This run uses the ASAP7 PDK with modified .lib files. The gates' delay, capacitance and power values were changed, so the results differ from those of the original ASAP7. The other PDK files (.lef, .gds, wire RC) are unchanged.

===== src/rtl/execute_flag_condition_unit.sv =====
// rtl/execute_flag_condition_unit.sv - branch condition evaluation against scoreboarded flags
// Stalls a branch until all older flag writes are final, using the commit bypass when one remains.
module execute_flag_condition_unit #(
  parameter int PC_WIDTH  = 32,
  parameter int CNT_WIDTH = 3
) (
  input  logic                iCLOCK,
  input  logic                iRESET_SYNC,
  input  logic                iCTRL_HOLD,
  input  logic                iPIPE_FLUSH,
  input  logic [4:0]          iFLAG,
  input  logic                iFLAG_ISSUE,
  input  logic                iFLAG_COMMIT,
  input  logic [4:0]          iFWD_FLAG,
  output logic                oPENDING_FULL,
  input  logic                iPREV_INST_VALID,
  output logic                oPREV_BUSY,
  input  logic [3:0]          iPREV_CC,
  input  logic [PC_WIDTH-1:0] iPREV_PC,
  input  logic [PC_WIDTH-1:0] iPREV_TARGET,
  output logic                oNEXT_VALID,
  input  logic                iNEXT_BUSY,
  output logic                oNEXT_TAKEN,
  output logic [PC_WIDTH-1:0] oNEXT_PC
);

  typedef enum logic {ST_IDLE, ST_WAIT} stateT;

  localparam logic [CNT_WIDTH-1:0] CNT_MAX = '1;
  localparam logic [CNT_WIDTH-1:0] CNT_ONE = CNT_WIDTH'(1);

  stateT                state, stateNext;
  logic [CNT_WIDTH-1:0] pendCnt, pendCntNext;
  logic [3:0]           ccReg;
  logic [PC_WIDTH-1:0]  pcReg, targetReg;

  logic                 outFree, bypassHit, resolvable, accept, load, latch, taken;
  logic [4:0]           effFlag;
  logic [3:0]           selCc;
  logic [PC_WIDTH-1:0]  selPc, selTarget, loadPc;

  function automatic logic condMet(input logic [3:0] cc, input logic [4:0] f);
    logic z, s, c, o, p;
    z = f[0]; s = f[1]; c = f[2]; o = f[3]; p = f[4];
    case (cc)
      4'd0:    condMet = 1'b1;
      4'd1:    condMet = z;
      4'd2:    condMet = !z;
      4'd3:    condMet = c;
      4'd4:    condMet = !c;
      4'd5:    condMet = s;
      4'd6:    condMet = !s;
      4'd7:    condMet = o;
      4'd8:    condMet = !o;
      4'd9:    condMet = c & !z;
      4'd10:   condMet = !c | z;
      4'd11:   condMet = (s == o);
      4'd12:   condMet = (s != o);
      4'd13:   condMet = !z & (s == o);
      4'd14:   condMet = z | (s != o);
      default: condMet = p;
    endcase
  endfunction

  assign oPENDING_FULL = (pendCnt == CNT_MAX);
  assign oPREV_BUSY    = (state == ST_WAIT) || (oNEXT_VALID && iNEXT_BUSY);
  assign outFree       = !oNEXT_VALID || !iNEXT_BUSY;

  // Pre-update counter: a flag op issuing this cycle is younger than the branch.
  assign bypassHit  = (pendCnt == CNT_ONE) && iFLAG_COMMIT;
  assign effFlag    = bypassHit ? iFWD_FLAG : iFLAG;
  assign selCc      = (state == ST_WAIT) ? ccReg     : iPREV_CC;
  assign selPc      = (state == ST_WAIT) ? pcReg     : iPREV_PC;
  assign selTarget  = (state == ST_WAIT) ? targetReg : iPREV_TARGET;
  assign resolvable = (selCc == 4'd0) || (pendCnt == '0) || bypassHit;
  assign accept     = (state == ST_IDLE) && iPREV_INST_VALID && !oPREV_BUSY;
  assign taken      = condMet(selCc, effFlag);
  assign loadPc     = taken ? selTarget : selPc + PC_WIDTH'(4);

  always_comb begin
    stateNext = state;
    load      = 1'b0;
    latch     = 1'b0;
    case (state)
      ST_IDLE: begin
        if (accept) begin
          latch = 1'b1;
          if (resolvable && outFree) load = 1'b1;
          else                       stateNext = ST_WAIT;
        end
      end
      default: begin
        if (resolvable && outFree) begin
          load      = 1'b1;
          stateNext = ST_IDLE;
        end
      end
    endcase
  end

  always_comb begin
    pendCntNext = pendCnt;
    case ({iFLAG_ISSUE, iFLAG_COMMIT})
      2'b10:   if (pendCnt != CNT_MAX) pendCntNext = pendCnt + CNT_ONE;
      2'b01:   if (pendCnt != '0)      pendCntNext = pendCnt - CNT_ONE;
      default: pendCntNext = pendCnt;
    endcase
  end

  always_ff @(posedge iCLOCK) begin
    if (iRESET_SYNC || iPIPE_FLUSH) begin
      state       <= ST_IDLE;
      pendCnt     <= '0;
      ccReg       <= '0;
      pcReg       <= '0;
      targetReg   <= '0;
      oNEXT_VALID <= 1'b0;
      oNEXT_TAKEN <= 1'b0;
      oNEXT_PC    <= '0;
    end else if (!iCTRL_HOLD) begin
      state   <= stateNext;
      pendCnt <= pendCntNext;
      if (latch) begin
        ccReg     <= iPREV_CC;
        pcReg     <= iPREV_PC;
        targetReg <= iPREV_TARGET;
      end
      if (load) begin
        oNEXT_VALID <= 1'b1;
        oNEXT_TAKEN <= taken;
        oNEXT_PC    <= loadPc;
      end else if (!iNEXT_BUSY) begin
        oNEXT_VALID <= 1'b0;
      end
    end
  end

endmodule


===== config.mk =====
export PLATFORM = asap7
export DESIGN_NAME = execute_flag_condition_unit
export DESIGN_NICKNAME = d
export VERILOG_FILES = /design/src/rtl/execute_flag_condition_unit.sv
export SDC_FILE = /design/constraint.sdc
export NUM_CORES = 1
export LEC_CHECK = 0
export ABC_AREA = 1
export BUFFER_PORTS_ARGS = -buffer_cell BUFx2_ASAP7_75t_R
export CAP_MARGIN = 30
export CORE_MARGIN = 1
export CORE_UTILIZATION = 45
export CORNER = TC
export DETAILED_ROUTE_END_ITERATION = 8
export PLACE_DENSITY = 0.67
export SKIP_CTS_REPAIR_TIMING = 1
export SLEW_MARGIN = 20
export SYNTH_ARGS = -nofsm -noshare
export SYNTH_HDL_FRONTEND = slang
export SYNTH_SLANG_ARGS = --single-unit
export TC_NLDM_LIB_FILES = /design/modified/asap7sc7p5t_AO_RVT_TT_nldm_211120.lib /design/modified/asap7sc7p5t_INVBUF_RVT_TT_nldm_220122.lib /design/modified/asap7sc7p5t_OA_RVT_TT_nldm_211120.lib /design/modified/asap7sc7p5t_SIMPLE_RVT_TT_nldm_211120.lib /design/modified/asap7sc7p5t_SEQ_RVT_TT_nldm_220123.lib
export TNS_END_PERCENT = 1

===== constraint.sdc =====
# times in ps, capacitances in fF
create_clock -name iCLOCK -period 360 [get_ports iCLOCK]
set_input_delay 0 -clock iCLOCK [delete_from_list [all_inputs] [get_ports iCLOCK]]
set_output_delay 0 -clock iCLOCK [all_outputs]
set_load 5 [all_outputs]

===== asap7_excerpts/config.mk =====
# Some lines of asap7/config.mk
# The design's config.mk overrides what is set with ?=.
export DONT_USE_CELLS          = *x1p*_ASAP7* *xp*_ASAP7*
export DONT_USE_CELLS          += SDF* ICG*
export MIN_ROUTING_LAYER       ?= M2
export MIN_CLK_ROUTING_LAYER   ?= M4
export MAX_ROUTING_LAYER       ?= M7

===== asap7_excerpts/tech.lef =====
# Some lines of asap7/lef/asap7_tech_1x_201209.lef
LAYER M1
  TYPE ROUTING ;
  DIRECTION VERTICAL ;
  PITCH 0.036 ;
  WIDTH 0.018 ;
END M1
LAYER M2
  TYPE ROUTING ;
  DIRECTION HORIZONTAL ;
  WIDTH 0.018 ;
  PITCH 0.045 0.036 ;
END M2
LAYER M3
  TYPE ROUTING ;
  DIRECTION VERTICAL ;
  PITCH 0.036 ;
  WIDTH 0.018 ;
END M3
LAYER M4
  TYPE ROUTING ;
  DIRECTION HORIZONTAL ;
  PITCH 0.048 ;
  WIDTH 0.024 ;
END M4
LAYER M5
  TYPE ROUTING ;
  DIRECTION VERTICAL ;
  PITCH 0.048 ;
  WIDTH 0.024 ;
END M5
LAYER M6
  TYPE ROUTING ;
  DIRECTION HORIZONTAL ;
  PITCH 0.064 ;
  WIDTH 0.032 ;
END M6
LAYER M7
  TYPE ROUTING ;
  DIRECTION VERTICAL ;
  PITCH 0.064 ;
  WIDTH 0.032 ;
  TYPE ROUTING ;
  DIRECTION VERTICAL ;
END M7
# Some lines of asap7/lef/asap7sc7p5t_28_R_1x_220121a.lef
SITE asap7sc7p5t
  CLASS CORE ;
  SIZE 0.054 BY 0.270 ;
END asap7sc7p5t

===== asap7_excerpts/setRC.tcl =====
# Some lines of asap7/setRC.tcl
# Resistance in kohm and capacitance in fF, per um of wire. Final timing uses extracted values instead.
set_layer_rc -layer M2 -resistance 4.62311E-02 -capacitance 1.84542E-01
set_layer_rc -layer M3 -resistance 3.63251E-02 -capacitance 1.53955E-01
set_layer_rc -layer M4 -resistance 2.03083E-02 -capacitance 1.89434E-01
set_layer_rc -layer M5 -resistance 1.93005E-02 -capacitance 1.71593E-01
set_layer_rc -layer M6 -resistance 1.18619E-02 -capacitance 1.76146E-01
set_layer_rc -layer M7 -resistance 1.25311E-02 -capacitance 1.47030E-01
set_wire_rc -signal -resistance 3.23151E-02 -capacitance 1.73323E-01
set_wire_rc -clock -resistance 5.13971E-02 -capacitance 1.44549E-01

===== asap7_excerpts/modified/cells.lib =====
/* Modified .lib (not the original ASAP7 values) */
/* An excerpt, not the whole library; the values are the modified ones that the flow read. It holds,
   for a selection of cell families, the type with the most total area after synthesis (run 1). Some
   cells of the worst setup path after layout (run 1) are included. Delay tables are given for some
   arcs of that path, cut to the rows and columns near its slews and loads. Further tables are
   examples, with their first few index points only. Units and nominal conditions, the same in each
   file, are given once. Everything else is left out. */
/* /design/modified/asap7sc7p5t_AO_RVT_TT_nldm_211120.lib (modified) */
library (asap7sc7p5t_AO_RVT_TT_nldm_211120) {
  delay_model : table_lookup;
  capacitive_load_unit (1,ff);
  leakage_power_unit : "1pW";
  time_unit : "1ps";
  voltage_unit : "1V";
  input_threshold_pct_fall : 50;
  input_threshold_pct_rise : 50;
  nom_voltage : 0.7;
  output_threshold_pct_fall : 50;
  output_threshold_pct_rise : 50;
  slew_lower_threshold_pct_fall : 10;
  slew_lower_threshold_pct_rise : 10;
  slew_upper_threshold_pct_fall : 90;
  slew_upper_threshold_pct_rise : 90;
  lu_table_template (delay_template_7x7_x1) {
    variable_1 : input_net_transition;
    variable_2 : total_output_net_capacitance;
  }
  power_lut_template (power_template_7x7_x1) {
    variable_1 : input_transition_time;
    variable_2 : total_output_net_capacitance;
  }
  cell (AO21x1_ASAP7_75t_R) {
    area : 0.08748;
    leakage_power () {
      value : 225.679;
    }
    pin (Y) {
      direction : output;
      function : "(A1 * A2) + (B)";
      timing () {
        related_pin : "A2";
        timing_sense : positive_unate;
        timing_type : combinational;
        cell_fall (delay_template_7x7_x1) {
          index_1 ("80, 160");
          index_2 ("1.44, 2.88, 5.76");
          values ( \
            "30.7051, 35.0824, 42.997", \
            "38.471, 42.9799, 50.9482" \
          );
        }
      }
      internal_power () {
        related_pin : "B";
        when : "(!A1 * !A2)";
        rise_power (power_template_7x7_x1) {
          index_1 ("5, 10");
          index_2 ("0.72, 1.44");
          values ( \
            "0.102083, 0.106177", \
            "0.0978811, 0.101744" \
          );
        }
      }
    }
    pin (A1) {
      direction : input;
      capacitance : 0.66723;
      rise_capacitance : 0.66723;
      fall_capacitance : 0.656975;
    }
    pin (A2) {
      direction : input;
      capacitance : 0.684024;
      rise_capacitance : 0.684024;
      fall_capacitance : 0.683532;
    }
    pin (B) {
      direction : input;
      capacitance : 0.684884;
      rise_capacitance : 0.677412;
      fall_capacitance : 0.684884;
    }
  }
}
/* /design/modified/asap7sc7p5t_INVBUF_RVT_TT_nldm_220122.lib (modified) */
library (asap7sc7p5t_INVBUF_RVT_TT_nldm_211120) {
  lu_table_template (delay_template_7x7_x1) {
    variable_1 : input_net_transition;
    variable_2 : total_output_net_capacitance;
  }
  cell (BUFx10_ASAP7_75t_R) {
    area : 0.20412;
    pin (Y) {
      direction : output;
      function : "A";
      timing () {
        related_pin : "A";
        timing_sense : positive_unate;
        timing_type : combinational;
        cell_fall (delay_template_7x7_x1) {
          index_1 ("40, 80");
          index_2 ("46.08, 92.16, 184.32");
          values ( \
            "34.3356, 45.119, 66.1616", \
            "42.0562, 52.8493, 73.8861" \
          );
        }
      }
    }
    pin (A) {
      direction : input;
      capacitance : 1.47247;
      rise_capacitance : 1.47247;
      fall_capacitance : 1.47221;
    }
  }
  cell (BUFx2_ASAP7_75t_R) {
    area : 0.0729;
    leakage_power () {
      value : 145.976;
    }
    pin (Y) {
      direction : output;
      function : "A";
    }
    pin (A) {
      direction : input;
      capacitance : 0.65182;
      rise_capacitance : 0.65182;
      fall_capacitance : 0.651761;
    }
  }
  cell (INVx1_ASAP7_75t_R) {
    area : 0.04374;
    leakage_power () {
      value : 58.321;
    }
    pin (Y) {
      direction : output;
      function : "!A";
      timing () {
        related_pin : "A";
        timing_sense : negative_unate;
        timing_type : combinational;
        cell_rise (delay_template_7x7_x1) {
          index_1 ("5, 10, 20");
          index_2 ("1.44, 2.88, 5.76");
          values ( \
            "7.67618, 12.1489, 21.041", \
            "9.0604, 13.5041, 22.4156", \
            "11.9095, 16.5084, 25.3169" \
          );
        }
      }
    }
    pin (A) {
      direction : input;
      capacitance : 0.756312;
      rise_capacitance : 0.756312;
      fall_capacitance : 0.755969;
    }
  }
}
/* /design/modified/asap7sc7p5t_OA_RVT_TT_nldm_211120.lib (modified) */
library (asap7sc7p5t_OA_RVT_TT_nldm_211120) {
  lu_table_template (delay_template_7x7_x1) {
    variable_1 : input_net_transition;
    variable_2 : total_output_net_capacitance;
  }
  cell (OA211x2_ASAP7_75t_R) {
    area : 0.11664;
    leakage_power () {
      value : 202.811;
    }
    pin (Y) {
      direction : output;
      function : "(A1 * B * C) + (A2 * B * C)";
      timing () {
        related_pin : "A1";
        timing_sense : positive_unate;
        timing_type : combinational;
        cell_rise (delay_template_7x7_x1) {
          index_1 ("5, 10, 20");
          index_2 ("1.44, 2.88");
          values ( \
            "24.2258, 28.0812", \
            "25.5233, 29.3835", \
            "28.3735, 32.2198" \
          );
        }
      }
    }
    pin (A1) {
      direction : input;
      capacitance : 0.53202;
      rise_capacitance : 0.526604;
      fall_capacitance : 0.53202;
    }
    pin (A2) {
      direction : input;
      capacitance : 0.56343;
      rise_capacitance : 0.56315;
      fall_capacitance : 0.56343;
    }
    pin (B) {
      direction : input;
      capacitance : 0.429255;
      rise_capacitance : 0.429255;
      fall_capacitance : 0.422428;
    }
    pin (C) {
      direction : input;
      capacitance : 0.440855;
      rise_capacitance : 0.440855;
      fall_capacitance : 0.431483;
    }
  }
}
/* /design/modified/asap7sc7p5t_SIMPLE_RVT_TT_nldm_211120.lib (modified) */
library (asap7sc7p5t_SIMPLE_RVT_TT_nldm_211120) {
  lu_table_template (delay_template_7x7_x1) {
    variable_1 : input_net_transition;
    variable_2 : total_output_net_capacitance;
  }
  power_lut_template (power_template_7x7_x1) {
    variable_1 : input_transition_time;
    variable_2 : total_output_net_capacitance;
  }
  cell (AND2x2_ASAP7_75t_R) {
    area : 0.08748;
    leakage_power () {
      value : 278.602;
    }
    pin (Y) {
      direction : output;
      function : "(A * B)";
    }
    pin (A) {
      direction : input;
      capacitance : 0.468826;
      rise_capacitance : 0.468826;
      fall_capacitance : 0.456;
    }
    pin (B) {
      direction : input;
      capacitance : 0.510532;
      rise_capacitance : 0.510244;
      fall_capacitance : 0.510532;
    }
  }
  cell (AND4x1_ASAP7_75t_R) {
    area : 0.10206;
    pin (Y) {
      direction : output;
      function : "(A * B * C * D)";
      timing () {
        related_pin : "A";
        timing_sense : positive_unate;
        timing_type : combinational;
        cell_rise (delay_template_7x7_x1) {
          index_1 ("20, 40, 80");
          index_2 ("2.88, 5.76");
          values ( \
            "25.594, 33.1971", \
            "28.8453, 36.4825", \
            "33.4166, 41.242" \
          );
        }
      }
    }
    pin (A) {
      direction : input;
      capacitance : 0.576781;
      rise_capacitance : 0.575659;
      fall_capacitance : 0.576781;
    }
    pin (B) {
      direction : input;
      capacitance : 0.535945;
      rise_capacitance : 0.535945;
      fall_capacitance : 0.524934;
    }
    pin (C) {
      direction : input;
      capacitance : 0.532825;
      rise_capacitance : 0.532825;
      fall_capacitance : 0.520007;
    }
    pin (D) {
      direction : input;
      capacitance : 0.550746;
      rise_capacitance : 0.550746;
      fall_capacitance : 0.538158;
    }
  }
  cell (NAND2x1_ASAP7_75t_R) {
    area : 0.08748;
    leakage_power () {
      value : 113.132;
    }
    pin (Y) {
      direction : output;
      function : "(!A) + (!B)";
      timing () {
        related_pin : "B";
        timing_sense : negative_unate;
        timing_type : combinational;
        cell_fall (delay_template_7x7_x1) {
          index_1 ("20, 40");
          index_2 ("1.44, 2.88, 5.76");
          values ( \
            "7.86528, 10.6474, 15.5914", \
            "10.1395, 13.9003, 19.6528" \
          );
        }
      }
    }
    pin (A) {
      direction : input;
      capacitance : 1.00999;
      rise_capacitance : 1.00999;
      fall_capacitance : 0.97305;
    }
    pin (B) {
      direction : input;
      capacitance : 1.01014;
      rise_capacitance : 1.00862;
      fall_capacitance : 1.01014;
    }
  }
  cell (NOR2x1_ASAP7_75t_R) {
    area : 0.08748;
    leakage_power () {
      value : 142.789;
    }
    pin (Y) {
      direction : output;
      function : "(!A * !B)";
      internal_power () {
        related_pin : "B";
        rise_power (power_template_7x7_x1) {
          index_1 ("5, 10, 20");
          index_2 ("0.72, 1.44");
          values ( \
            "0.152814, 0.155809", \
            "0.14797, 0.152578", \
            "0.144643, 0.147098" \
          );
        }
      }
    }
    pin (A) {
      direction : input;
      capacitance : 0.851156;
      rise_capacitance : 0.819182;
      fall_capacitance : 0.851156;
    }
    pin (B) {
      direction : input;
      capacitance : 0.864603;
      rise_capacitance : 0.864603;
      fall_capacitance : 0.862503;
    }
  }
  cell (NOR2x2_ASAP7_75t_R) {
    area : 0.1458;
    pin (Y) {
      direction : output;
      function : "(!A * !B)";
      timing () {
        related_pin : "B";
        timing_sense : negative_unate;
        timing_type : combinational;
        cell_rise (delay_template_7x7_x1) {
          index_1 ("10, 20");
          index_2 ("1.44, 2.88, 5.76, 11.52");
          values ( \
            "6.2313, 8.11024, 11.7492, 18.8564", \
            "7.82977, 10.0863, 13.7263, 20.8892" \
          );
        }
      }
    }
    pin (A) {
      direction : input;
      capacitance : 1.64117;
      rise_capacitance : 1.58324;
      fall_capacitance : 1.64117;
    }
    pin (B) {
      direction : input;
      capacitance : 1.74321;
      rise_capacitance : 1.74321;
      fall_capacitance : 1.73699;
    }
  }
  cell (OR3x1_ASAP7_75t_R) {
    area : 0.08748;
    leakage_power () {
      value : 161.022;
    }
    pin (Y) {
      direction : output;
      function : "(A) + (B) + (C)";
      timing () {
        related_pin : "A";
        timing_sense : positive_unate;
        timing_type : combinational;
        cell_rise (delay_template_7x7_x1) {
          index_1 ("5, 10");
          index_2 ("0.72, 1.44");
          values ( \
            "11.309, 13.9102", \
            "12.7333, 15.3297" \
          );
        }
      }
    }
    pin (A) {
      direction : input;
      capacitance : 0.632915;
      rise_capacitance : 0.632915;
      fall_capacitance : 0.630671;
    }
    pin (B) {
      direction : input;
      capacitance : 0.591776;
      rise_capacitance : 0.579665;
      fall_capacitance : 0.591776;
    }
    pin (C) {
      direction : input;
      capacitance : 0.592082;
      rise_capacitance : 0.578841;
      fall_capacitance : 0.592082;
    }
  }
  cell (XOR2x2_ASAP7_75t_R) {
    area : 0.16038;
    leakage_power () {
      value : 442.696;
    }
    pin (Y) {
      direction : output;
      function : "(A * !B) + (!A * B)";
      timing () {
        related_pin : "A";
        timing_sense : positive_unate;
        timing_type : combinational;
        when : "!B";
        cell_rise (delay_template_7x7_x1) {
          index_1 ("5, 10, 20");
          index_2 ("1.44, 2.88");
          values ( \
            "25.0851, 29.3394", \
            "26.3987, 30.6501", \
            "28.8345, 33.0661" \
          );
        }
      }
    }
    pin (A) {
      direction : input;
      capacitance : 0.948462;
      rise_capacitance : 0.864321;
      fall_capacitance : 0.948462;
    }
    pin (B) {
      direction : input;
      capacitance : 1.00119;
      rise_capacitance : 1.00119;
      fall_capacitance : 0.993267;
    }
  }
}
/* /design/modified/asap7sc7p5t_SEQ_RVT_TT_nldm_220123.lib (modified) */
library (asap7sc7p5t_SEQ_RVT_TT_nldm_220123) {
  lu_table_template (delay_template_7x7) {
    variable_1 : input_net_transition;
    variable_2 : total_output_net_capacitance;
  }
  power_lut_template (passive_power_template_7x1) {
    variable_1 : input_transition_time;
  }
  cell (DFFHQNx1_ASAP7_75t_R) {
    area : 0.2916;
    leakage_power () {
      value : 406.634;
    }
    pin (QN) {
      direction : output;
      function : "IQN";
    }
    pin (CLK) {
      direction : input;
      capacitance : 0.427262;
      rise_capacitance : 0.42702;
      fall_capacitance : 0.427262;
      internal_power () {
        when : "(!D * !QN)";
        fall_power (passive_power_template_7x1) {
          index_1 ("5, 10, 20");
          values ( \
            "0.648436, 0.644558, 0.637892" \
          );
        }
      }
    }
    pin (D) {
      direction : input;
      capacitance : 0.50294;
      rise_capacitance : 0.50294;
      fall_capacitance : 0.500135;
    }
    ff (IQN,IQNN) {
      clocked_on : "CLK";
      next_state : "!D";
    }
  }
  cell (DFFHQNx3_ASAP7_75t_R) {
    area : 0.32076;
    pin (QN) {
      direction : output;
      function : "IQN";
      timing () {
        related_pin : "CLK";
        timing_sense : non_unate;
        timing_type : rising_edge;
        cell_fall (delay_template_7x7) {
          index_1 ("20, 40, 80");
          index_2 ("11.52, 23.04");
          values ( \
            "87.7803, 103.982", \
            "93.0111, 109.217", \
            "100.189, 116.439" \
          );
        }
      }
    }
    pin (CLK) {
      direction : input;
      capacitance : 0.427736;
      rise_capacitance : 0.427736;
      fall_capacitance : 0.427493;
    }
    pin (D) {
      direction : input;
      capacitance : 0.502812;
      rise_capacitance : 0.502812;
      fall_capacitance : 0.500377;
    }
    ff (IQN,IQNN) {
      clocked_on : "CLK";
      next_state : "!D";
    }
  }
}

The following results are with the modified .lib, not the original.
## Cells and area after synthesis (run 1), for the excerpt's cell types

Cells by type:

| cell | number | area of all instances (µm²) |
|---|---|---|
| DFFHQNx1 | 106 | 30.910 |
| NOR2x1 | 227 | 19.858 |
| AO21x1 | 138 | 12.072 |
| NAND2x1 | 90 | 7.873 |
| AND2x2 | 70 | 6.124 |
| INVx1 | 117 | 5.118 |
| NOR2x2 | 21 | 3.062 |
| BUFx2 | 39 | 2.843 |
| OA211x2 | 24 | 2.799 |
| XOR2x2 | 7 | 1.123 |
| AND4x1 | 3 | 0.306 |
| OR3x1 | 2 | 0.175 |
| types not in the excerpt (22) | 144 | 18.312 |
| all cells | 988 | 110.575 |

## Worst setup path after layout (run 1), arc by arc

Extracted parasitics: loads include the wires, and delays are computed at the effective capacitance, not at the whole load.

- Kind: reg2reg
- Launch clock arrival: 45.1 ps

Arcs:

| cell | timing arc | edges | wire delay to the input (ps) | slew at the input (ps) | fanout | load (fF) | cell delay (ps) | output arrival (ps) |
|---|---|---|---|---|---|---|---|---|
| DFFHQNx3 | CLK -> QN | rise -> fall | 0.0 | 20.2 | 11 | 14.12 | 90.5 | 135.6 |
| BUFx10 | A -> Y | fall -> fall | 2.8 | 57.5 | 74 | 66.89 | 33.2 | 171.6 |
| AO21x1 | A2 -> Y | fall -> fall | 33.5 | 110.0 | 2 | 1.91 | 35.0 | 240.1 |
| INVx1 | A -> Y | fall -> rise | 0.1 | 16.1 | 4 | 3.84 | 18.1 | 258.3 |
| AND4x1 | A -> Y | rise -> rise | 0.5 | 29.8 | 2 | 3.22 | 28.0 | 286.8 |
| NAND3x2 | B -> Y | rise -> fall | 0.3 | 22.8 | 5 | 6.10 | 11.6 | 298.6 |
| NOR2x2 | B -> Y | fall -> rise | 0.9 | 16.2 | 8 | 8.93 | 16.3 | 315.8 |
| NAND2x1 | B -> Y | rise -> fall | 0.9 | 29.1 | 3 | 2.52 | 11.2 | 327.9 |
| AND2x2 | B -> Y | fall -> fall | 0.1 | 14.1 | 1 | 0.92 | 13.0 | 341.0 |
| NOR2x1 | B -> Y | fall -> rise | 0.1 | 5.1 | 1 | 0.92 | 5.7 | 346.8 |
| NOR2x1 | B -> Y | rise -> fall | 0.1 | 7.9 | 1 | 0.90 | 5.6 | 352.5 |
| NOR2x1 | A -> Y | fall -> rise | 0.1 | 14.6 | 1 | 0.90 | 8.1 | 360.7 |
| NOR2x1 | B -> Y | rise -> fall | 0.0 | 8.2 | 1 | 1.80 | 7.6 | 368.3 |
| NOR2x2 | B -> Y | fall -> rise | 0.1 | 11.7 | 1 | 0.57 | 5.3 | 373.8 |

- Data arrival time: 373.8 ps
- Required time: 395.0 ps
- Path slack: 21.2 ps

The following results are with the modified .lib, not the original.
==> out/metrics.csv, run 1 <==
metric,value,unit
fin_worst_skew,3.70,ps
syn_avg_cell_area,0.112,um^2
rsz0062_at_grt,no,
synth.area.top_cells,"DFFHQNx1 28%, NOR2x1 18%, AO21x1 11%",
initial_utilization,46.0,%
port_buffers,121,
peakVddDrop,0.00247,V
final_cell_mix,"287 x BUFx2, 227 x NOR2x1, 138 x AO21x1",
fillers,1410,
yosys_register_bits,106,
cts_buffer_depth,2,
numCtsBuffers,9,
tightest_slew,176,ps
synthCells,988,
critPathKind,register to register,
syn-num-nets,1074,
post-route-period-util,94.1,%
timing.hold.ws,1.75,ps
wire_per_inst,1.66,um
arrival,374,ps
drt_iter0_markers,116,
route.antenna.remaining_nets,0,
firstDrtPassIters,3,
drc,0,
slew_viol_final,0,
fin_nets,1330,
relSlewSlack,45.1,%
period_minus_slack,339,ps
place.gp.congestion,0.555,
critPathMaxFanout,74,
grt_start_max_net_pins,85,
utilization,55.5,%
switching_power,0.269,mW
die_h,17.7,um
coreArea,240,um^2
cts_sinks,106,
mostFrequentLayoutCell,BUFx2,
dieWidth,17.7,um
rows,57,
p_int,0.609,mW
sequentialPowerShare,47.5,%
p_sw_share,30.6,%
cts_root_buf,BUFx4,
vias_per_cell,6.12,
n_antenna_cell,0,
yosys.area.top_type,DFFHQNx1,
combinationalPowerShare,29.3,%
die-area,312,um^2
synth.top_cell.area_share,28.0,%
hold_path_class,input port to register,
grt_pass1_wl,3370,um
powerDensity,6590,nW/um^2
pin_count,122,
crit_path_end_kind,register,
vias,8346,
htreeDepth,3,
yosysWarnings,1,
hold_violations,0,
overflow,0,
cts_tree,built,
syn_to_final_growth,20.5,%
synth-main-ff-cell,DFFHQNx1,
clock_latency,46,ps
startpoint_type,register,
final.setup.tns,0,ps
timing.fmax,2950,MHz
first_global_vias,6915,
clk_pin_slew,21,ps
p_leak,174,nW
totalWireLength,2260,um
outcome,"finished, final reports clean",
cp.required,395,ps
instances_no_fill,1363,
drv_cap,0,
dp.final_hpwl,1640,um
synth_area,111,um^2
yosysSeqAreaShare,28.0,%
drive_above_1_share,37.3,%
power.share.clock,23.2,%
track_usage,8.25,%
setup-violations-final,0,
ys_types,34,
ff2ff_setup_slack,21,ps
placedCellCount,1181,
synthArstFlopShare,0,%
==> path summary, 6_finish.rpt <==
check / start / cells past startpoint / endpoint
min reg2reg: oNEXT_PC[31] / 3 / oNEXT_PC[31]
max: state / 13 / oNEXT_PC[31]
min: iPREV_TARGET[20] / 6 / oNEXT_PC[20]
max reg2reg: state / 13 / oNEXT_PC[31]
==> power by group through the flow <==
| stage | sequential, mW | combinational [mW] | clock, mW |
|---|---|---|---|
| 2_1_floorplan | 0.431 | 0.188 | 0 |
| 3_3_place_gp | 0.432 | 0.222 | 0 |
| 3_5_place_dp | 0.433 | 0.223 | 0 |
| 4_1_cts | 0.417 | 0.224 | 0.207 |
| 5_1_grt | 0.417 | 0.270 | 0.217 |
| 6_report | 0.417 | 0.257 | 0.204 |
==> sequential cells by signal, indices dropped and copies added (netlist names) <==
name	cells
oNEXT_VALID	1
targetReg	32
oNEXT_PC	32
ccReg	4
pendCnt	3
oNEXT_TAKEN	1
state	1
pcReg	32
==> worst max-delay path, cell delays in order (launching register included) <==
cell	delay, ps
DFFHQNx3	91
BUFx10	33
AO21x1	35
INVx1	18
AND4x1	28
NAND3x2	12
NOR2x2	16
NAND2x1	11
AND2x2	13
NOR2x1	6
NOR2x1	6
NOR2x1	8
NOR2x1	8
NOR2x2	5
==> cells by family (layout without fill, tap and decap cells) <==
logic type,after synthesis,count (layout),share of synthesized area [%]
flip-flops,106,106,28.0
buffers and inverters,179,440,9.43
XOR/XNOR,15,15,2.20
AND/OR/NAND/NOR,489,489,43.1
AO/OA/AOI/OAI,199,199,17.3
==> cell type report <==
type,instances,area [um^2],share of cell area [%]
clock inverters,1,0.0875,0.0656
inverters,123,5.48,4.11
clock buffers,15,1.71,1.28
flip-flops and latches,106,30.9,23.2
well taps,114,3.32,2.49
repair buffers,301,22.5,16.9
multi-input cells,703,69.2,52.0
==> layer usage <==
metal	up-vias	wire (um)	part of all wire (%)	track usage, %
M5	0	82	3.6	2.76
M1	3599	-	-	-
M4	73	156	6.9	2.24
M6	0	0	0	0
M2	4328	962	43	20.3
M3	346	1060	47	15.2
M7	-	0	0	0
==> synthesized netlist by cell type, types with 2 or more instances <==
library cell  count
NOR2x2           21
AOI21x1          30
XOR2x2            7
NOR3x1           27
NOR2x1          227
AND4x1            3
XNOR2x2           6
BUFx4f            3
INVx1           117
OR3x1             2
NAND3x1          13
DFFHQNx1        106
BUFx6f            9
OA21x2            5
BUFx3             5
AND3x1           28
NAND2x2           2
OA211x2          24
AND2x2           70
AO21x1          138
BUFx2            39
INVx2             5
NAND2x1          90
==> through the flow <==
stage               power (mW)  setup WS [ps]  instance area (um^2)
floorplan                0.619           99.6                   111
global route             0.904           19.8                   133
finish                   0.878           21.2                   133
global placement         0.655           47.2                   119
CTS                      0.848           39.6                   121
detailed placement       0.656           44.3                   119
(Power assumes the default switching activity.)
==> run 2: changes to the inputs <==
--- a/config.mk
+++ b/config.mk
@@ -6,6 +6,7 @@
 export NUM_CORES = 1
 export LEC_CHECK = 0
 export ABC_AREA = 1
+export ABC_CLOCK_PERIOD_IN_PS = 360
 export BUFFER_PORTS_ARGS = -buffer_cell BUFx2_ASAP7_75t_R
 export CAP_MARGIN = 30
 export CORE_MARGIN = 1
@@ -13,6 +14,7 @@
 export CORNER = TC
 export DETAILED_ROUTE_END_ITERATION = 8
 export PLACE_DENSITY = 0.67
+export RECOVER_POWER = 50
 export SKIP_CTS_REPAIR_TIMING = 1
 export SLEW_MARGIN = 20
 export SYNTH_ARGS = -nofsm -noshare
The following results are with the modified .lib, not the original.
==> run 2 against run 1 <==
Compared with the run above:
- clock power barely moved
- register-to-register slack hardly changed
- sequential power hardly changed
- worst setup slack about the same
- combinational power barely moved
- fmax hardly changed
- cell count is the same
- power hardly changed
- clock skew is 0.22 ps higher
- critical path type unchanged
==> out/metrics.csv, run 2 (synthesis results as in run 1) <==
metric,value,unit,change
use_m4,2.24,%,unchanged
crit_path_end_kind,register,,unchanged
die-area,312,um^2,unchanged
outcome,"finished, final reports clean",,unchanged
drc,0,,unchanged
track_usage,8.25,%,unchanged
rows,57,,unchanged
arrival,374,ps,about the same
reg2reg_to,oNEXT_PC[31],,unchanged
drt_iter0_markers,118,,was 116
drv_cap,0,,unchanged
grt_util_m3,15.2,%,unchanged
pin_count,122,,unchanged
cts_tree,built,,unchanged
r2r-start,state,,unchanged
cts_buffer_depth,2,,unchanged
rsz0062_at_grt,no,,unchanged
syn_to_final_growth,20.5,%,about the same
route.antenna.remaining_nets,0,,unchanged
fin_nets,1330,,unchanged
slew_viol_final,0,,unchanged
first_global_vias,6915,,unchanged
firstDrtPassIters,4,,was 3
overflow,0,,unchanged
dp.final_hpwl,1640,um,unchanged
reg2regPathDepth,13,,unchanged
place.gp.congestion,0.555,,unchanged
final_cell_mix,"289 x BUFx2, 227 x NOR2x1, 138 x AO21x1",,"was 287 x BUFx2, 227 x NOR2x1, 138 x AO21x1"
powerDensity,6590,nW/um^2,about the same
die_h,17.7,um,unchanged
grt-busiest-layer,M2,,unchanged
numCtsBuffers,9,,unchanged
mostFrequentLayoutCell,BUFx2,,unchanged
wire_per_inst,1.66,um,unchanged
cts_root_buf,BUFx4,,unchanged
period_minus_slack,339,ps,about the same
critPathKind,register to register,,unchanged
cp.required,395,ps,about the same
htreeDepth,3,,unchanged
peakVddDrop,0.00247,V,about the same
tightest_slew,179,ps,was 176 ps
dieWidth,17.7,um,unchanged
clk_pin_slew,22,ps,was 21 ps
n_antenna_cell,0,,unchanged
post-route-period-util,94.1,%,about the same
ff2ff_setup_slack,21,ps,about the same
totalWireLength,2260,um,unchanged
holdPathEnd,oNEXT_PC[20],,unchanged
startpoint_type,register,,unchanged
hold_violations,0,,unchanged
hp-start,iPREV_TARGET[20],,unchanged
gr-usage-m2,20.3,%,unchanged
grt_start_max_net_pins,85,,unchanged
coreArea,240,um^2,unchanged
vias_per_cell,6.12,,unchanged
cts_sinks,106,,unchanged
vias,8346,,unchanged
clock_latency,47,ps,was 46 ps
utilization,55.5,%,about the same
drive_above_1_share,37.3,%,unchanged
hold_path_class,input port to register,,unchanged
relSlewSlack,44.1,%,was 45.1%
initial_utilization,46.0,%,unchanged
p_leak,174,nW,about the same
top_regs,"oNEXT_PC: 32 flops, pcReg: 32 flops, targetReg: 32 flops",,unchanged
setup-violations-final,0,,unchanged
timing.fmax,2950,MHz,about the same
port_buffers,121,,unchanged
final.setup.tns,0,ps,unchanged
holdPathStages,6,,unchanged
critPathMaxFanout,74,,unchanged
cp-startpoint,state,,unchanged
grt_pass1_wl,3370,um,unchanged
fin_worst_skew,3.92,ps,was 3.70 ps
[run 2: area by class of cell]
cell class / instances / area (um^2)
Clock buffer: 15 / 1.71
Clock inverter: 1 / 0.0875
Fill cell: 1412 / 107
Inverter: 123 / 5.48
Multi-Input combinational cell: 703 / 69.2
Sequential cell: 106 / 30.9
Tap cell: 114 / 3.32
Timing Repair Buffer: 301 / 22.5
[run 2: where the power goes]
group | switching (mW) | internal [mW]
logic | 0.151 | 0.106
registers | 0.00737 | 0.410
clock network | 0.111 | 0.0928
[run 2: routing by layer]
layer | wire length (um) | vias up
M1 | - | 3599
M2 | 966 | 4335
M3 | 1060 | 339
M4 | 148 | 73
M5 | 84 | 0
M6 | 0 | 0
M7 | 0 | -
[run 2: how the worst max path moves through the flow]
stage / to / cells past startpoint
4_1_cts: oNEXT_PC[17] / 17
3_3_place_gp: oNEXT_PC[31] / 14
6_report: oNEXT_PC[31] / 13
2_1_floorplan: oNEXT_PC[9] / 18
3_5_place_dp: oNEXT_PC[31] / 14
5_1_grt: pcReg[15] / 7
[run 2: through the flow]
step	setup WS, ps	hold WS [ps]	cells	area, um^2	power [mW]
6_report	21.2	1.20	1363	133	0.878
3_5_place_dp	44.3	27.2	1181	119	0.656
3_3_place_gp	47.2	27.1	1181	119	0.655
4_1_cts	39.6	-25.9	1197	121	0.848
2_1_floorplan	99.6	14.6	988	111	0.619
5_1_grt	17.9	0.213	1363	133	0.904
[run 2: critical path, stage by stage (launching register included)]
cell and delay, ps:
DFFHQNx3 90, BUFx10 33, AO21x1 35, INVx1 18
AND4x1 28, NAND3x2 12, NOR2x2 16, NAND2x1 11
AND2x2 13, NOR2x1 6, NOR2x1 6, NOR2x1 8
NOR2x1 8, NOR2x2 5
==> run 3: changes to the inputs <==
--- a/config.mk
+++ b/config.mk
@@ -10,10 +10,9 @@
 export BUFFER_PORTS_ARGS = -buffer_cell BUFx2_ASAP7_75t_R
 export CAP_MARGIN = 30
 export CORE_MARGIN = 1
-export CORE_UTILIZATION = 45
+export CORE_UTILIZATION = 37
 export CORNER = TC
 export DETAILED_ROUTE_END_ITERATION = 8
-export PLACE_DENSITY = 0.67
 export RECOVER_POWER = 50
 export SKIP_CTS_REPAIR_TIMING = 1
 export SLEW_MARGIN = 20
The following results are with the modified .lib, not the original.
==> run 3 against run 2 <==
Compared with the run above:
- hold slack got worse by 0.074 ps
- sequential cell count did not move
- critical path depth rose by 2
- wire length rose by 6.8%
- global-route usage fell by 0.64 points
- sequential share of layout area fell by 0.11 points
- worst setup slack improved by 2.3 ps
- combinational power barely moved
- register-to-register slack improved by 2 ps
- first-iteration DRC count rose by 64%
- sequential power barely moved
- largest cell class unchanged
==> out/metrics.csv, run 3 (synthesis results as in run 1) <==
metric,value,unit,change
final_area,134,um^2,was 133 um^2
totalWireLength,2410,um,was 2260 um
vias_per_cell,6.11,,was 6.12
cts_buffer_depth,2,,unchanged
drt_iter0_markers,194,,was 118
timing.fmax,2970,MHz,was 2950 MHz
m2_length,1050,um,was 966 um
pin_count,122,,unchanged
relSlewSlack,44.0,%,was 44.1%
die_h,19.3,um,was 17.7 um
placedCellCount,1196,,was 1181
syn_to_final_growth,21.1,%,was 20.5%
top_regs,"oNEXT_PC: 32 flops, pcReg: 32 flops, targetReg: 32 flops",,unchanged
post-route-period-util,93.5,%,was 94.1%
powerDensity,6720,nW/um^2,was 6590 nW/um^2
arrival,374,ps,about the same
rows,63,,was 57
initial_utilization,37.7,%,was 46.0%
hold_violations,0,,unchanged
final_cell_mix,"283 x BUFx2, 227 x NOR2x1, 138 x AO21x1",,"was 289 x BUFx2, 227 x NOR2x1, 138 x AO21x1"
overflow,0,,unchanged
cts_root_buf,BUFx4,,unchanged
track_usage,7.60,%,was 8.25%
clk_pin_slew,22,ps,about the same
first_global_vias,7158,,was 6915
outcome,"finished, final reports clean",,unchanged
m3_length,1140,um,was 1060 um
cp-startpoint,state,,unchanged
route.antenna.remaining_nets,0,,unchanged
rsz0062_at_grt,no,,unchanged
mostFrequentLayoutCell,BUFx2,,unchanged
htreeDepth,3,,unchanged
reg2regPathDepth,15,,was 13
final.setup.tns,0,ps,unchanged
vias,8401,,was 8346
cp.required,397,ps,was 395 ps
reg2reg_to,oNEXT_PC[31],,unchanged
timing.critical_path.to,oNEXT_PC[31],,unchanged
critPathKind,register to register,,unchanged
port_buffers,121,,unchanged
p_total,0.899,mW,was 0.878 mW
clock_latency,46,ps,was 47 ps
cts_tree,built,,unchanged
dpl-instance-area,120,um^2,was 119 um^2
numCtsBuffers,9,,unchanged
cts_sinks,106,,unchanged
crit_path_end_kind,register,,unchanged
grt_start_max_net_pins,75,,was 85
startpoint_type,register,,unchanged
coreArea,293,um^2,was 240 um^2
tightest_slew,179,ps,about the same
drc,0,,unchanged
p_leak,175,nW,was 174 nW
r2r-start,state,,unchanged
firstDrtPassIters,2,,was 4
peakVddDrop,0.00190,V,was 0.00247 V
fin_worst_skew,3.94,ps,was 3.92 ps
dieWidth,19.3,um,was 17.7 um
drv_cap,0,,unchanged
critPathMaxFanout,70,,was 74
period_minus_slack,337,ps,was 339 ps
instances_no_fill,1374,,was 1363
die-area,372,um^2,was 312 um^2
setup-violations-final,0,,unchanged
drive_above_1_share,37.3,%,about the same
n_antenna_cell,0,,unchanged
wire_per_inst,1.75,um,was 1.66 um
ff2ff_setup_slack,23,ps,was 21 ps
hold_path_class,input port to register,,unchanged
grt_pass1_wl,3580,um,was 3370 um
fin_nets,1329,,was 1330
place.gp.congestion,0.558,,was 0.555
wl_m4,154,um,was 148 um
slew_viol_final,0,,unchanged
dp.final_hpwl,1770,um,was 1640 um
[run 3: changes by cell type in the layout (fill, tap and decap cells not counted), sizes merged]
cell  previous run  this run
INV            124       125
BUF            316       314
[run 3: worst min path at each step]
stage,to,slack (ps),start,cells past startpoint
2_1_floorplan,targetReg[4],15,iPREV_TARGET[4],2
3_3_place_gp,pcReg[14],27,iPREV_PC[14],3
3_5_place_dp,targetReg[1],27,iPREV_TARGET[1],3
4_1_cts,pcReg[0],-27,iPREV_PC[0],3
5_1_grt,ccReg[3],0.3,iPREV_CC[3],5
6_report,oNEXT_PC[0],1,iPREV_PC[0],7
[run 3: cell type report]
type                       count  area [um^2]
inverter                     123         5.48
timing repair buffer         300         22.5
fill                        1621          159
multi-input combinational    703         69.2
tap                          126         3.67
sequential                   106         30.9
clock buffer                  14         1.85
clock inverter                 2        0.160
[run 3: power by group]
| part | internal [mW] | switching (mW) |
|---|---|---|
| combinational | 0.106 | 0.152 |
| sequential | 0.409 | 0.00732 |
| clock | 0.106 | 0.119 |
[run 3: metrics by stage]
| stage | utilization [%] | hold slack (ps) | worst slack (ps) |
|---|---|---|---|
| after detailed placement | 41.0 | 27.3 | 48.3 |
| after global routing | 45.7 | 0.342 | 9.80 |
| final | 45.7 | 1.12 | 23.5 |
| after global placement | 41.0 | 27.2 | 48.5 |
| after CTS | 41.7 | -26.7 | 48.7 |
| after floorplan | - | 14.6 | 99.6 |
[run 3: worst max-delay path, stage by stage (launching register included)]
cell,delay [ps]
DFFHQNx3,88
BUFx10,28
NOR2x1,15
AO21x1,23
NAND2x1,7
INVx1,10
AND3x1,28
NAND3x1,10
NOR2x2,16
NAND2x1,11
AND2x2,13
NOR2x1,6
NOR2x1,6
NOR2x1,7
NOR2x1,8
NOR2x2,5
[run 3: per-layer routing]
metal  share of wire (%)  GRT usage, %
M7                     0             0
M6                     0             0
M5                   2.7          2.22
M4                   6.4          1.83
M3                    47          14.4
M2                    44          18.7
